<file path="src/rtl/iadc_conv_sequencer_if.sv">
// Sequencer-side bundle: host start/continuous controls, filter reset/data, result valid/ready and status flags.
// master = sequencer view, slave = host/filter view.
interface iadc_conv_sequencer_if #(
  parameter int DW = 12
);
  logic          start;
  logic          cont;
  logic          filt_rst_n;
  logic          mod_rst;
  logic [DW-1:0] filt_data;
  logic          filt_new_data;
  logic [DW-1:0] result;
  logic          result_valid;
  logic          result_ready;
  logic          busy;
  logic          overrun;
  logic          timeout;

  modport master (
    input  start, cont, filt_data, filt_new_data, result_ready,
    output filt_rst_n, mod_rst, result, result_valid, busy, overrun, timeout
  );

  modport slave (
    output start, cont, filt_data, filt_new_data, result_ready,
    input  filt_rst_n, mod_rst, result, result_valid, busy, overrun, timeout
  );
endinterface

</file>
<file path="src/rtl/iadc_conv_sequencer.sv">
// Incremental-ADC conversion sequencer: reset -> OSR-clock convert -> wait for filter strobe -> capture.
// Macro IADC_SEQ_CONTINUOUS_EN enables back-to-back conversions via cont; all outputs registered.
module iadc_conv_sequencer #(
  parameter int OSR        = 512,
  parameter int RST_CYCLES = 2,
  parameter int TIMEOUT    = 8,
  parameter int DW         = 12
) (
  input logic                   clk,
  input logic                   rst,
  iadc_conv_sequencer_if.master bus
);

  localparam int MAX_RT = (RST_CYCLES > TIMEOUT) ? RST_CYCLES : TIMEOUT;
  localparam int MAXC   = (OSR > MAX_RT) ? OSR : MAX_RT;
  localparam int CW     = (MAXC > 1) ? $clog2(MAXC) : 1;

  localparam logic [CW-1:0] RST_LD = CW'(RST_CYCLES - 1);
  localparam logic [CW-1:0] OSR_LD = CW'(OSR - 1);
  localparam logic [CW-1:0] TMO_LD = CW'(TIMEOUT - 1);

  typedef enum logic [1:0] {S_IDLE, S_RESET, S_CONVERT, S_WAIT} state_t;

  state_t        state, state_nxt;
  logic [CW-1:0] cnt, cnt_nxt;
  logic          capture, tmo_hit, cont_go;

  logic          filt_rst_n_q, mod_rst_q, busy_q;
  logic          result_valid_q, overrun_q, timeout_q;
  logic [DW-1:0] result_q;

`ifdef IADC_SEQ_CONTINUOUS_EN
  assign cont_go = bus.cont;
`else
  logic unused_cont;
  assign unused_cont = bus.cont;
  assign cont_go     = 1'b0;
`endif

  always_comb begin
    state_nxt = state;
    cnt_nxt   = cnt;
    capture   = 1'b0;
    tmo_hit   = 1'b0;
    case (state)
      S_IDLE: begin
        if (bus.start) begin
          state_nxt = S_RESET;
          cnt_nxt   = RST_LD;
        end
      end
      S_RESET: begin
        if (cnt == '0) begin
          state_nxt = S_CONVERT;
          cnt_nxt   = OSR_LD;
        end else begin
          cnt_nxt = cnt - CW'(1);
        end
      end
      S_CONVERT: begin
        if (cnt == '0) begin
          state_nxt = S_WAIT;
          cnt_nxt   = TMO_LD;
        end else begin
          cnt_nxt = cnt - CW'(1);
        end
      end
      S_WAIT: begin
        if (bus.filt_new_data) begin
          capture   = 1'b1;
          state_nxt = cont_go ? S_RESET : S_IDLE;
          cnt_nxt   = RST_LD;
        end else if (cnt == '0) begin
          tmo_hit   = 1'b1;
          state_nxt = S_IDLE;
        end else begin
          cnt_nxt = cnt - CW'(1);
        end
      end
      default: state_nxt = S_IDLE;
    endcase
  end

  // Control outputs are registered from the next state so they line up with the state they describe.
  always_ff @(posedge clk) begin
    if (rst) begin
      state          <= S_IDLE;
      cnt            <= '0;
      filt_rst_n_q   <= 1'b0;
      mod_rst_q      <= 1'b1;
      busy_q         <= 1'b0;
      result_q       <= '0;
      result_valid_q <= 1'b0;
      overrun_q      <= 1'b0;
      timeout_q      <= 1'b0;
    end else begin
      state        <= state_nxt;
      cnt          <= cnt_nxt;
      filt_rst_n_q <= (state_nxt == S_CONVERT) || (state_nxt == S_WAIT);
      mod_rst_q    <= !((state_nxt == S_CONVERT) || (state_nxt == S_WAIT));
      busy_q       <= (state_nxt != S_IDLE);
      if (tmo_hit) timeout_q <= 1'b1;
      if (capture) begin
        result_q       <= bus.filt_data;
        result_valid_q <= 1'b1;
        if (result_valid_q && !bus.result_ready) overrun_q <= 1'b1;
      end else if (result_valid_q && bus.result_ready) begin
        result_valid_q <= 1'b0;
      end
    end
  end

  assign bus.filt_rst_n   = filt_rst_n_q;
  assign bus.mod_rst      = mod_rst_q;
  assign bus.busy         = busy_q;
  assign bus.result       = result_q;
  assign bus.result_valid = result_valid_q;
  assign bus.overrun      = overrun_q;
  assign bus.timeout      = timeout_q;

endmodule

</file>
<file path="src/flat_wrapper.sv">
// flat-port wrapper written by rule: the top's interface ports become plain ports
module iadc_conv_sequencer_flat 
#(
  parameter int OSR        = 512,
  parameter int RST_CYCLES = 2,
  parameter int TIMEOUT    = 8,
  parameter int DW         = 12
)
  (clk, rst, bus_start, bus_cont, bus_filt_data, bus_filt_new_data, bus_result_ready, bus_filt_rst_n, bus_mod_rst, bus_result, bus_result_valid, bus_busy, bus_overrun, bus_timeout);
  iadc_conv_sequencer_if #(.DW(DW)) bus_i ();
  input logic clk;
  input logic rst;
  input wire logic [$bits(bus_i.start)-1:0] bus_start;
  input wire logic [$bits(bus_i.cont)-1:0] bus_cont;
  input wire logic [$bits(bus_i.filt_data)-1:0] bus_filt_data;
  input wire logic [$bits(bus_i.filt_new_data)-1:0] bus_filt_new_data;
  input wire logic [$bits(bus_i.result_ready)-1:0] bus_result_ready;
  output wire logic [$bits(bus_i.filt_rst_n)-1:0] bus_filt_rst_n;
  output wire logic [$bits(bus_i.mod_rst)-1:0] bus_mod_rst;
  output wire logic [$bits(bus_i.result)-1:0] bus_result;
  output wire logic [$bits(bus_i.result_valid)-1:0] bus_result_valid;
  output wire logic [$bits(bus_i.busy)-1:0] bus_busy;
  output wire logic [$bits(bus_i.overrun)-1:0] bus_overrun;
  output wire logic [$bits(bus_i.timeout)-1:0] bus_timeout;
  assign bus_i.start = bus_start;
  assign bus_i.cont = bus_cont;
  assign bus_i.filt_data = bus_filt_data;
  assign bus_i.filt_new_data = bus_filt_new_data;
  assign bus_i.result_ready = bus_result_ready;
  assign bus_filt_rst_n = bus_i.filt_rst_n;
  assign bus_mod_rst = bus_i.mod_rst;
  assign bus_result = bus_i.result;
  assign bus_result_valid = bus_i.result_valid;
  assign bus_busy = bus_i.busy;
  assign bus_overrun = bus_i.overrun;
  assign bus_timeout = bus_i.timeout;
  iadc_conv_sequencer #(.OSR(OSR), .RST_CYCLES(RST_CYCLES), .TIMEOUT(TIMEOUT), .DW(DW)) u_core (.clk(clk), .rst(rst), .bus(bus_i));
endmodule
</file>
<file path="config.mk">
export PLATFORM = asap7
export DESIGN_NAME = iadc_conv_sequencer_flat
export DESIGN_NICKNAME = d
export VERILOG_FILES = /design/src/rtl/iadc_conv_sequencer_if.sv /design/src/rtl/iadc_conv_sequencer.sv /design/src/flat_wrapper.sv
export SDC_FILE = /design/constraint.sdc
export NUM_CORES = 1
export LEC_CHECK = 0
export ABC_AREA = 0
export BUFFER_PORTS_ARGS = -buffer_cell BUFx2_ASAP7_75t_R
export CELL_PAD_IN_SITES_DETAIL_PLACEMENT = 2
export CELL_PAD_IN_SITES_GLOBAL_PLACEMENT = 2
export CORE_MARGIN = 1.5
export CORE_UTILIZATION = 30
export CORNER = TC
export DETAILED_ROUTE_END_ITERATION = 16
export PLACE_DENSITY = 0.74
export REMOVE_ABC_BUFFERS = 1
export SYNTH_ARGS = -nofsm -noshare
export SYNTH_HDL_FRONTEND = slang
export SYNTH_SLANG_ARGS = --single-unit
</file>
<file path="constraint.sdc">
# times in ps, capacitances in fF
create_clock -name clk -period 250 [get_ports clk]
set_clock_uncertainty 5 [all_clocks]
set_input_delay 12.5 -clock clk [delete_from_list [all_inputs] [get_ports clk]]
set_output_delay 12.5 -clock clk [all_outputs]
set_load 2 [all_outputs]
</file>
# --- Yosys cells after proc, flatten, opt, wreduce, memory -nomap -nowiden ---
# Index checks and enable logic that the tools add are counted.
totals:
  regBits: 29
  output_inout_bits: 18
  input_bits: 18
  word_cells: 47
classes:
  add_sub_neg: 1
  n_reduce_logical: 11
  muxes: 19
  eq_ne: 7
op_table:
  columns: ["operator", "n"]
  rows:
  - ["9-bit 2-to-1 mux", 5]
  - ["9-bit one-hot mux with 4 select lines", 1]
  - ["2-bit 2-to-1 mux", 5]
  - ["9-bit logical NOT", 1]
  - ["9-bit by 1-bit subtractor with 9-bit output, second input constant", 1]
  - ["2-bit == test, second input constant", 4]
  - ["2-bit one-hot mux with 4 select lines", 1]
  - ["1-bit 2-to-1 mux", 7]
  - ["2-bit AND reduction", 2]
  - ["2-bit nonzero test", 2]
  - ["3-bit inequality test, second input constant", 1]
  - ["2-bit by 1-bit == test with 1-bit output, second input constant", 1]
  - ["1-bit logical AND", 2]
  - ["1-bit logical NOT", 2]
  - ["2-bit logical NOT", 1]
  - ["2-bit inequality test, second input constant", 1]
  - ["1-bit logical OR", 1]

# --- Depth between registers and ports, before layout ---
# Gate-level depths: netlist of run 1.
depth:
  ltp_word: 7
  ltp_mapped: 6

# --- Worst setup path before layout of run 1 ---
# No wires, ideal clock.
synth_timing:
  path_kind: "reg2reg"
  from: "register u_core.cnt[0]"
  to: "register u_core.cnt[4]"
  period_less_slack_ps: 271.3
  arrival_time_ps: 246.0
  path_buffers: 0
  path_slack_ps: -21.3
  setup_time_ps: 20.3
  required_time_ps: 224.7
  stages_incl_launch_ff: 6
  path_cell_list: "DFFHQNx1 > AND4x2 > AND5x2 > OA21x2 > AO21x1 > AO32x2"
synth_via:
  elab_chain_len: 4
  word_cells_on_any_way: 9
  cone_classes: "add/sub (1); eq/ne (1); mux (5); reduce/logical (2)"
synth_rtl:
  columns: ["element", "line_no", "rtl"]
  rows:
  - ["from (decl)", "iadc_conv_sequencer.sv:25", "logic [CW-1:0] cnt, cnt_nxt;"]
  - ["from (signal assigned)", "iadc_conv_sequencer.sv:98", "cnt <= cnt_nxt;"]
  - ["9-bit by 1-bit subtractor with 9-bit output", "iadc_conv_sequencer.sv:57, iadc_conv_sequencer.sv:65, iadc_conv_sequencer.sv:77", null]
  - ["9-bit 2-to-1 mux", "iadc_conv_sequencer.sv:73", "end else if (cnt == '0) begin"]
  - ["9-bit 2-to-1 mux", "iadc_conv_sequencer.sv:69", "if (bus.filt_new_data) begin"]
  - ["9-bit one-hot mux with 4 select lines", "iadc_conv_sequencer.sv:45", "case (state)"]
# Several ways; a longest one is shown, not always the timed one. The select of a mux whose other input is x is not followed.
# A chain may end at the register's enable or synchronous reset.

# --- Worst setup path in the final report of run 1 ---
layout_timing:
  from: "register u_core.cnt[6]"
  to: "register u_core.state[0]"
layout_via:
  elab_chain_len: 4
  word_cells_on_any_way: 6
  cone_classes: "mux (5); reduce/logical (1)"
layout_rtl:
  columns: ["element", "line_no", "rtl"]
  rows:
  - ["9-bit logical NOT (*)", "iadc_conv_sequencer.sv:53, iadc_conv_sequencer.sv:61, iadc_conv_sequencer.sv:73", null]
  - ["2-bit 2-to-1 mux", "iadc_conv_sequencer.sv:73", null]
  - ["2-bit 2-to-1 mux", "iadc_conv_sequencer.sv:69", null]
  - ["2-bit one-hot mux with 4 select lines (*)", "iadc_conv_sequencer.sv:45", null]
  - ["to (signal assigned)", "iadc_conv_sequencer.sv:97", "state <= state_nxt;"]
  - ["to (decl)", "iadc_conv_sequencer.sv:24", "state_t state, state_nxt;"]
# Mark *: on every way between the ends. The rest lies on a longest branch, timed or not.

==> results of run 1 <==
registers in the layout, indices dropped and copies added, names as in the netlist:
register / flops
u_core.bus.timeout: 1
u_core.bus.busy: 1
u_core.bus.mod_rst: 1
u_core.bus.result_valid: 1
u_core.state: 2
u_core.bus.overrun: 1
u_core.bus.result: 12
u_core.cnt: 9
cell type report:
type                            count  area [sq um]
Multi-Input combinational cell     89          9.54
Inverter                           30          1.31
Tap cell                           58          1.69
Fill cell                         432          34.9
Timing Repair Buffer               86          6.68
Sequential cell                    28          8.16
Clock buffer                        4         0.335
worst register-to-register path, stage by stage (launching register included):
cell      delay, ps
DFFHQNx1         65
AND4x2           45
BUFx3            24
AND4x2           44
AO21x1           22
AO21x1           19
AND2x2           19
timing repair:
action / 4_1_cts / 5_1_grt
resized for setup: 2 / 3
setup buffers: 1 / 4
pin swaps: 2 / 3
setup endpoints to repair: 1 / 5
hold buffers: 30 / 0
gates cloned: 0 / 0
hold endpoints to repair: 19 / 0
per-layer routing:
layer	wire, um	track usage
M2	212	0.109
M3	285	0.122
M4	20	0.0105
M5	18	0.0175
M6	0	0
M7	0	0
cells by family after synthesis:
kind of cell,count (synthesis),share of synthesized area
xor+xnor,1,0.00829
compound gates,54,0.289
simple gates,34,0.186
flops,28,0.422
buf+inv,37,0.0950
cells in the mapped netlist (2+ instances only):
cell | count | share of area
INVx1 | 30 | 0.068
DFFHQNx1 | 28 | 0.42
AO21x1 | 25 | 0.11
OA211x2 | 14 | 0.084
NAND2x1 | 8 | 0.036
BUFx2 | 6 | 0.023
NOR2x1 | 6 | 0.027
AND3x1 | 4 | 0.018
AOI21x1 | 4 | 0.024
OA21x2 | 4 | 0.021
AND2x2 | 3 | 0.014
AND4x2 | 3 | 0.018
AO32x1 | 3 | 0.018
OAI21x1 | 2 | 0.012
OR3x1 | 2 | 0.0090
OR4x1 | 2 | 0.011
power breakdown:
part | switching (W) | internal, W
Combinational | 0.000129 | 0.000150
Clock | 0.0000402 | 0.0000198
Sequential | 0.0000144 | 0.000170
worst paths after layout:
kind | end | slack (ps) | from
worst max register to register | u_core.state[0] | 1 | u_core.cnt[6]
worst max-delay path | u_core.state[0] | 1 | u_core.cnt[6]
worst min register to register | u_core.bus.overrun | 49 | u_core.bus.overrun
worst min-delay path | u_core.cnt[7] | 3 | bus_filt_new_data
metrics by stage:
step,cells,hold slack [ps],utilization
final,295,3.39,0.443
after global routing,295,0.150,0.443
after CTS,291,4.71,0.434
after detailed placement,256,38.8,0.391
after global placement,256,37.2,0.391
after floorplan,147,2.21,-
==> flow_metrics.py, run 1 <==
metrics = {
    "floorplanning": {
        "io_pins": 36,
        "die-area_sq_um": 122,
        "die_w_um": 11.0,
        "start_util": 0.309,
        "rows": 29,
        "coreArea_sq_um": 62.6,
        "die_y_um": 11.0,
    },
    "setup_path": {
        "reg2reg_depth": 6,
        "critPathSlowestCell": "DFFHQNx1",
        "start_kind": "flop",
        "cp.required_ps": 293,
        "worstPathArrival_ps": 292,
        "cp_cell_sequence": "AND4x2 > BUFx3 > AND4x2 > AO21x1 > AO21x1 > AND2x2",
        "cp-end-kind": "flop",
        "crit_type": "reg -> reg",
        "crit_cells": 6,
        "cp_top_family": "simple AND/OR/NAND/NOR gates",
        "critPathMaxFanout": 4,
        "max_stage_delay_ps": 65,
        "path_buf_inv": 1,
    },
    "placed_design": {
        "dpl.hpwl_um": 378,
        "dpl_cell_area_sq_um": 24.5,
        "place_congestion": 0.486,
        "portBuffers": 34,
        "dp_slack_ps": -0.806,
    },
    "logic_synthesis": {
        "ys_seq_area_frac": 0.422,
        "syn_area_sq_um": 19.3,
        "async_flop_share": 0,
        "yosysWarnings": 1,
        "syn_inst": 154,
        "ys_ff_latch": 28,
        "syn_avg_cell_area_sq_um": 0.126,
        "synth_ff_type": "DFFHQNx1",
        "synth_cell_types": 26,
    },
    "power": {
        "power_leakage_nw": 26.1,
        "total_power_w": 0.000523,
        "worst_ir_drop_vdd_mv": 3.64,
        "powerDensity_nw_per_um2": 18900,
    },
    "cells_and_area": {
        "diodes": 0,
        "fin_area_sq_um": 27.7,
        "layout-drive-gt1-share": 0.515,
        "nets": 256,
        "layout_common_cells": "BUFx2 (67), INVx1 (30), DFFHQNx1 (28)",
        "final_common_cell": "BUFx2",
        "synthToLayoutAreaGrowth_pct": 43.3,
    },
    "drt": {
        "firstDrtPassIters": 2,
        "wire_per_inst_um": 1.82,
        "postRouteAntennaNets": 0,
        "initialDrtViolationCount": 51,
        "drc": 0,
        "vias_per_cell": 5.71,
        "drt-total-wl_um": 536,
        "vias": 1685,
    },
    "global_route": {
        "grt-ovfl-total": 0,
        "grt_pass1_wl_um": 855,
        "grt_start_max_net_pins": 22,
        "grt_usage": 0.0540,
        "grt_pass1_vias": 1802,
    },
    "timing": {
        "period_share": 0.995,
        "tns_ps": 0,
        "slew_headroom": 0.823,
        "period_needed_ps": 249,
        "final_max_slew_viol_count": 0,
        "tightest_slew_ps": 56.5,
        "fmax_mhz": 4020,
        "final-setup-viol-count": 0,
        "setup_ws_ps": 1.25,
        "rsz0062_at_grt": "yes",
        "hold_viol_final": 0,
    },
    "clock_network": {
        "cts_sinks": 28,
        "clk_pin_slew_worst_paths_ps": 49,
        "cts_tree": "done",
        "clock_latency_ps": 54,
        "cts_root_buf": "BUFx2",
        "cts_max_path_buffers": 2,
        "cts_buffers": 3,
        "htree_levels": 1,
    },
    "worst_hold_path": {
        "hold_depth": 4,
        "hold_path_class": "in -> reg",
    },
    "job": {
        "maxCapViolations": 0,
    },
    "status": {
        "status": "completed",
    },
}
(Power assumes the default switching activity.)
==> run 2, diff against run 1 <==
Settings changed: CORE_ASPECT_RATIO set to 0.9.
==> run 2 against run 1 <==
Die area is essentially flat. Combinational power is 1% lower. Via count down 0.83%. Total power shrank 0.71%. Sequential share of layout area increased by 0.078 points. Critical path type unchanged. Core utilization increased by 0.72 points. Clock-buffer cell count stayed put. Fmax increased by 0.38%. Cell area down 0.26%. First-iteration DRC count is 3.9% lower. Setup slack improved by 0.95 ps.
==> flow_metrics.py, run 2 (synthesis results as in run 1) <==
metrics = {
    "cells_and_area": {
        "largest_reg_flops": 12,
        "final_common_cell": "BUFx2",
        "synthToLayoutAreaGrowth_pct": 42.9,
        "diodes": 0,
        "utilization": 0.450,
        "layout-drive-gt1-share": 0.517,
        "nets": 257,
        "layout_common_cells": "BUFx2 (68), INVx1 (30), DFFHQNx1 (28)",
        "final_cells": 292,
        "fin_area_sq_um": 27.6,
    },
    "worst_hold_path": {
        "hold_path_class": "in -> reg",
        "hp-start": "bus_result_ready",
        "hold_depth": 5,
        "holdPathEnd": "u_core.bus.result_valid",
    },
    "timing": {
        "holdWs_ps": 6.41,
        "hold_viol_final": 0,
        "fmax_mhz": 4040,
        "final-setup-viol-count": 0,
        "rsz0062_at_grt": "yes",
        "tns_ps": 0,
        "tightest_slew_ps": 58.3,
        "final_max_slew_viol_count": 0,
        "period_share": 0.991,
        "period_needed_ps": 248,
        "slew_headroom": 0.818,
    },
    "setup_path": {
        "cp-end-kind": "flop",
        "reg2reg_depth": 6,
        "start_kind": "flop",
        "reg2reg_slack_ps": 2,
        "crit_type": "reg -> reg",
        "critPathMaxFanout": 4,
        "timing.rr.end": "u_core.state[0]",
        "cp.required_ps": 288,
        "worstPathArrival_ps": 286,
        "r2r_start": "u_core.cnt[1]",
    },
    "drt": {
        "firstDrtPassIters": 2,
        "wire_per_inst_um": 1.83,
        "vias_per_cell": 5.72,
        "drt-total-wl_um": 535,
        "initialDrtViolationCount": 49,
        "drc": 0,
        "postRouteAntennaNets": 0,
        "vias": 1671,
    },
    "clock_network": {
        "cts_root_buf": "BUFx2",
        "cts_tree": "done",
        "cts_max_path_buffers": 2,
        "clk_pin_slew_worst_paths_ps": 48,
        "cts_buffers": 3,
        "htree_levels": 1,
        "cts_sinks": 28,
        "clock_latency_ps": 53,
    },
    "placed_design": {
        "dpl_cell_area_sq_um": 24.7,
        "portBuffers": 34,
        "dpl.hpwl_um": 376,
        "dpl.cell_count": 256,
        "place_congestion": 0.490,
    },
    "job": {
        "maxCapViolations": 0,
    },
    "status": {
        "status": "completed",
    },
    "floorplanning": {
        "rows": 27,
        "coreArea_sq_um": 61.4,
        "die-area_sq_um": 122,
        "die_w_um": 11.5,
        "start_util": 0.315,
        "die_y_um": 10.6,
        "io_pins": 36,
    },
    "power": {
        "power_leakage_nw": 26.2,
        "powerDensity_nw_per_um2": 18800,
        "worst_ir_drop_vdd_mv": 3.39,
    },
    "global_route": {
        "grt-ovfl-total": 0,
        "grt_usage": 0.0547,
        "grt_start_max_net_pins": 22,
        "grt_pass1_vias": 1764,
        "grt_pass1_wl_um": 866,
    },
}
-- run 2: worst max path at each step --
stage,endpoint,startpoint,depth (start not counted),slack (ps)
floorplan,u_core.cnt[4],u_core.state[0],5,-25
global placement,u_core.cnt[4],u_core.state[1],5,4
detailed placement,u_core.state[0],u_core.cnt[1],6,2
CTS,u_core.cnt[4],u_core.cnt[2],5,0.5
global route,u_core.state[0],u_core.cnt[1],6,-4
finish,u_core.state[0],u_core.cnt[1],6,2
-- run 2: final cells by class --
| cell class | instances | area, sq um |
|---|---|---|
| Clock buffer | 4 | 0.335 |
| Fill cell | 435 | 33.8 |
| Inverter | 30 | 1.31 |
| Timing Repair Buffer | 87 | 6.72 |
| Sequential cell | 28 | 8.16 |
| Multi-Input combinational cell | 89 | 9.54 |
| Tap cell | 54 | 1.57 |
-- run 2: metrics by stage --
step / setup WS (ps) / total power (W)
2_1_floorplan: -25.4 / 0.000367
3_3_place_gp: 4.20 / 0.000438
3_5_place_dp: 2.24 / 0.000444
4_1_cts: 0.491 / 0.000513
5_1_grt: -3.80 / 0.000540
6_report: 2.20 / 0.000519
-- run 2: repair_timing --
| action | CTS | global route |
|---|---|---|
| gates resized for setup | 2 | 2 |
| setup buffers | 0 | 1 |
| hold buffers | 31 | 0 |
| setup endpoints to repair | 1 | 4 |
| gates cloned | 0 | 0 |
| pin swaps | 2 | 5 |
| hold endpoints to repair | 21 | 0 |
-- run 2: where the power goes --
group          leakage, nW  total [W]  internal [W]  switching [W]
combinational         19.7   0.000275      0.000148       0.000127
clock                0.341  0.0000605     0.0000198      0.0000407
sequential            6.19   0.000184      0.000170      0.0000144
-- run 2: worst max-delay path, cell delays in order (launching register included) --
cell	delay, ps
DFFHQNx1	65
AND4x2	46
BUFx6f	21
AND4x2	41
AO21x1	19
AO21x1	19
AND2x2	20
-- run 2: metal layers --
layer | GRT usage | share of wire | routed length (um) | vias to the layer above
M7 | 0 | 0 | 0 | -
M6 | 0 | 0 | 0 | 0
M5 | 0.0103 | 0.034 | 18 | 0
M4 | 0.0155 | 0.041 | 22 | 19
M3 | 0.117 | 0.49 | 261 | 63
M2 | 0.119 | 0.44 | 233 | 896
M1 | - | - | - | 693
==> run 3, diff against run 2 <==
--- a/config.mk
+++ b/config.mk
@@ -8,12 +8,13 @@
 export ABC_AREA = 0
 export BUFFER_PORTS_ARGS = -buffer_cell BUFx2_ASAP7_75t_R
-export CELL_PAD_IN_SITES_DETAIL_PLACEMENT = 2
+export CELL_PAD_IN_SITES_DETAIL_PLACEMENT = 0
 export CELL_PAD_IN_SITES_GLOBAL_PLACEMENT = 2
 export CORE_ASPECT_RATIO = 0.9
 export CORE_MARGIN = 1.5
-export CORE_UTILIZATION = 30
+export CORE_UTILIZATION = 31
 export CORNER = TC
+export CTS_BUF_LIST = BUFx8_ASAP7_75t_R
 export DETAILED_ROUTE_END_ITERATION = 16
-export PLACE_DENSITY = 0.74
+export PLACE_DENSITY = 0.76
 export REMOVE_ABC_BUFFERS = 1
 export SYNTH_ARGS = -nofsm -noshare
==> constraint.sdc (replaced) <==
# times in ps, capacitances in fF
create_clock -name clk -period 250 [get_ports clk]
set_clock_uncertainty 5 [all_clocks]
set_input_delay 62.5 -clock clk [delete_from_list [all_inputs] [get_ports clk]]
set_output_delay 62.5 -clock clk [all_outputs]
set_load 2 [all_outputs]
==> run 3 against run 2 <==
Combinational power fell by 2%. Non-clock buffer count down 26. Global-route usage shrank 1.0 points. Clock power rose by 57%. Fmax rose by 2.5%. Routed wire length decreased by 21%. Clock-buffer cell count unchanged. Total power increased by 5.9%. Critical path depth is 1 lower. First-iteration DRC count rose by 6.1%. Core utilization decreased by 1.8 points. Via count shrank 7.9%. Largest cell class unchanged. Highest routed layer unchanged.
==> flow_metrics.py, run 3 (synthesis results as in run 1) <==
metrics = {
    "status": {
        "status": "completed",
    },
    "timing": {
        "setup_ws_ps": 8.28,
        "period_needed_ps": 242,
        "hold_viol_final": 0,
        "holdWs_ps": 36.3,
        "fmax_mhz": 4140,
        "slew_headroom": 0.822,
        "period_share": 0.967,
        "tns_ps": 0,
        "final_max_slew_viol_count": 0,
        "tightest_slew_ps": 57.0,
        "final-setup-viol-count": 0,
    },
    "placed_design": {
        "dpl_cell_area_sq_um": 25.1,
        "dpl.hpwl_um": 336,
        "portBuffers": 34,
        "dp_slack_ps": -1.99,
        "place_congestion": 0.496,
    },
    "cells_and_area": {
        "nets": 231,
        "n_fill_cell": 341,
        "fin_area_sq_um": 26.0,
        "diodes": 0,
        "synthToLayoutAreaGrowth_pct": 34.5,
        "layout_common_cells": "BUFx2 (34), INVx1 (29), DFFHQNx1 (28)",
        "layout-drive-gt1-share": 0.458,
        "largest_reg_flops": 12,
        "final_common_cell": "BUFx2",
    },
    "worst_hold_path": {
        "hold_path_class": "in -> reg",
    },
    "global_route": {
        "grt_pass1_vias": 1500,
        "grt_start_max_net_pins": 22,
        "grt_usage": 0.0447,
        "grt-ovfl-total": 0,
        "grt_pass1_wl_um": 690,
    },
    "drt": {
        "m4_length_um": 20,
        "drc": 0,
        "dr_wl_m3_um": 192,
        "wire_per_inst_um": 1.59,
        "drt-m2-wl_um": 184,
        "vias_per_cell": 5.79,
        "vias": 1539,
        "postRouteAntennaNets": 0,
        "initialDrtViolationCount": 52,
        "firstDrtPassIters": 2,
        "drt-total-wl_um": 424,
    },
    "floorplanning": {
        "io_pins": 36,
        "die_w_um": 11.3,
        "coreArea_sq_um": 60.2,
        "die_y_um": 10.5,
        "start_util": 0.321,
        "rows": 27,
        "die-area_sq_um": 119,
    },
    "power": {
        "power_leakage_nw": 25.4,
        "total_power_w": 0.000550,
        "powerDensity_nw_per_um2": 21100,
        "worst_ir_drop_vdd_mv": 4.75,
    },
    "setup_path": {
        "critPathMaxFanout": 4,
        "critPathSlowestCell": "DFFHQNx1",
        "crit_type": "reg -> reg",
        "max_stage_delay_ps": 60,
        "start_kind": "flop",
        "worstPathArrival_ps": 282,
        "cp_cell_sequence": "AND4x2 > AND3x4 > AOI211x1 > AO21x1 > AO32x2",
        "cp-end-kind": "flop",
        "cp.required_ps": 290,
        "cp_top_family": "compound AO/OA/AOI/OAI gates",
        "path_buf_inv": 0,
    },
    "clock_network": {
        "clock_latency_ps": 47,
        "cts-hold-fix-buffers": 0,
        "cts_tree": "done",
        "cts_root_buf": "BUFx8",
        "htree_levels": 1,
        "cts_max_path_buffers": 2,
        "clk_pin_slew_worst_paths_ps": 19,
        "cts_buffers": 3,
        "cts_sinks": 28,
    },
    "job": {
        "maxCapViolations": 0,
    },
}
[run 3: repair_timing]
| action | in CTS | in global routing |
|---|---|---|
| resized for setup | 0 | 3 |
| pin swaps | 0 | 4 |
| cloned | 0 | 0 |
| endpoints found under the hold margin | 0 | 0 |
| setup buffers | 1 | 1 |
| endpoints found under the setup margin | 1 | 4 |
[run 3: stage by stage]
step	instances	util
finish	266	0.432
global placement	260	0.416
floorplan	147	-
detailed placement	260	0.416
CTS	265	0.429
global route	266	0.432
[run 3: layout make-up]
| class | count | area, sq um | area share |
|---|---|---|---|
| Clock buffer | 4 | 0.700 | 0.0269 |
| Inverter | 30 | 1.33 | 0.0510 |
| Multi-Input combinational cell | 89 | 9.36 | 0.360 |
| Sequential cell | 28 | 8.16 | 0.314 |
| Tap cell | 54 | 1.57 | 0.0605 |
| Timing Repair Buffer | 61 | 4.90 | 0.188 |
[run 3: path summary, 6_finish.rpt]
path	from	end	slack (ps)	cells after the start
max reg2reg	u_core.cnt[4]	u_core.cnt[4]	8	5
min reg2reg	u_core.bus.overrun	u_core.bus.overrun	49	1
min	bus_result_ready	u_core.bus.overrun	36	3
max	u_core.cnt[4]	u_core.cnt[4]	8	5
[run 3: tightest hold or removal path, stage by stage]
cell and delay, ps:
BUFx2 14, OR3x1 16, AOI21x1 9
[run 3: metal layers]
layer	vias to the layer above	global-route usage	part of all wire
M4	23	0.0131	0.047
M3	55	0.0839	0.45
M5	0	0.0199	0.061
M6	0	0	0
M7	-	0	0
M2	820	0.101	0.43
M1	641	-	-
[run 3: where the power goes]
part / internal (W) / leakage, nW / switching (W)
logic: 0.000147 / 18.3 / 0.000124
registers: 0.000171 / 6.19 / 0.0000129
clock network: 0.0000545 / 0.955 / 0.0000407
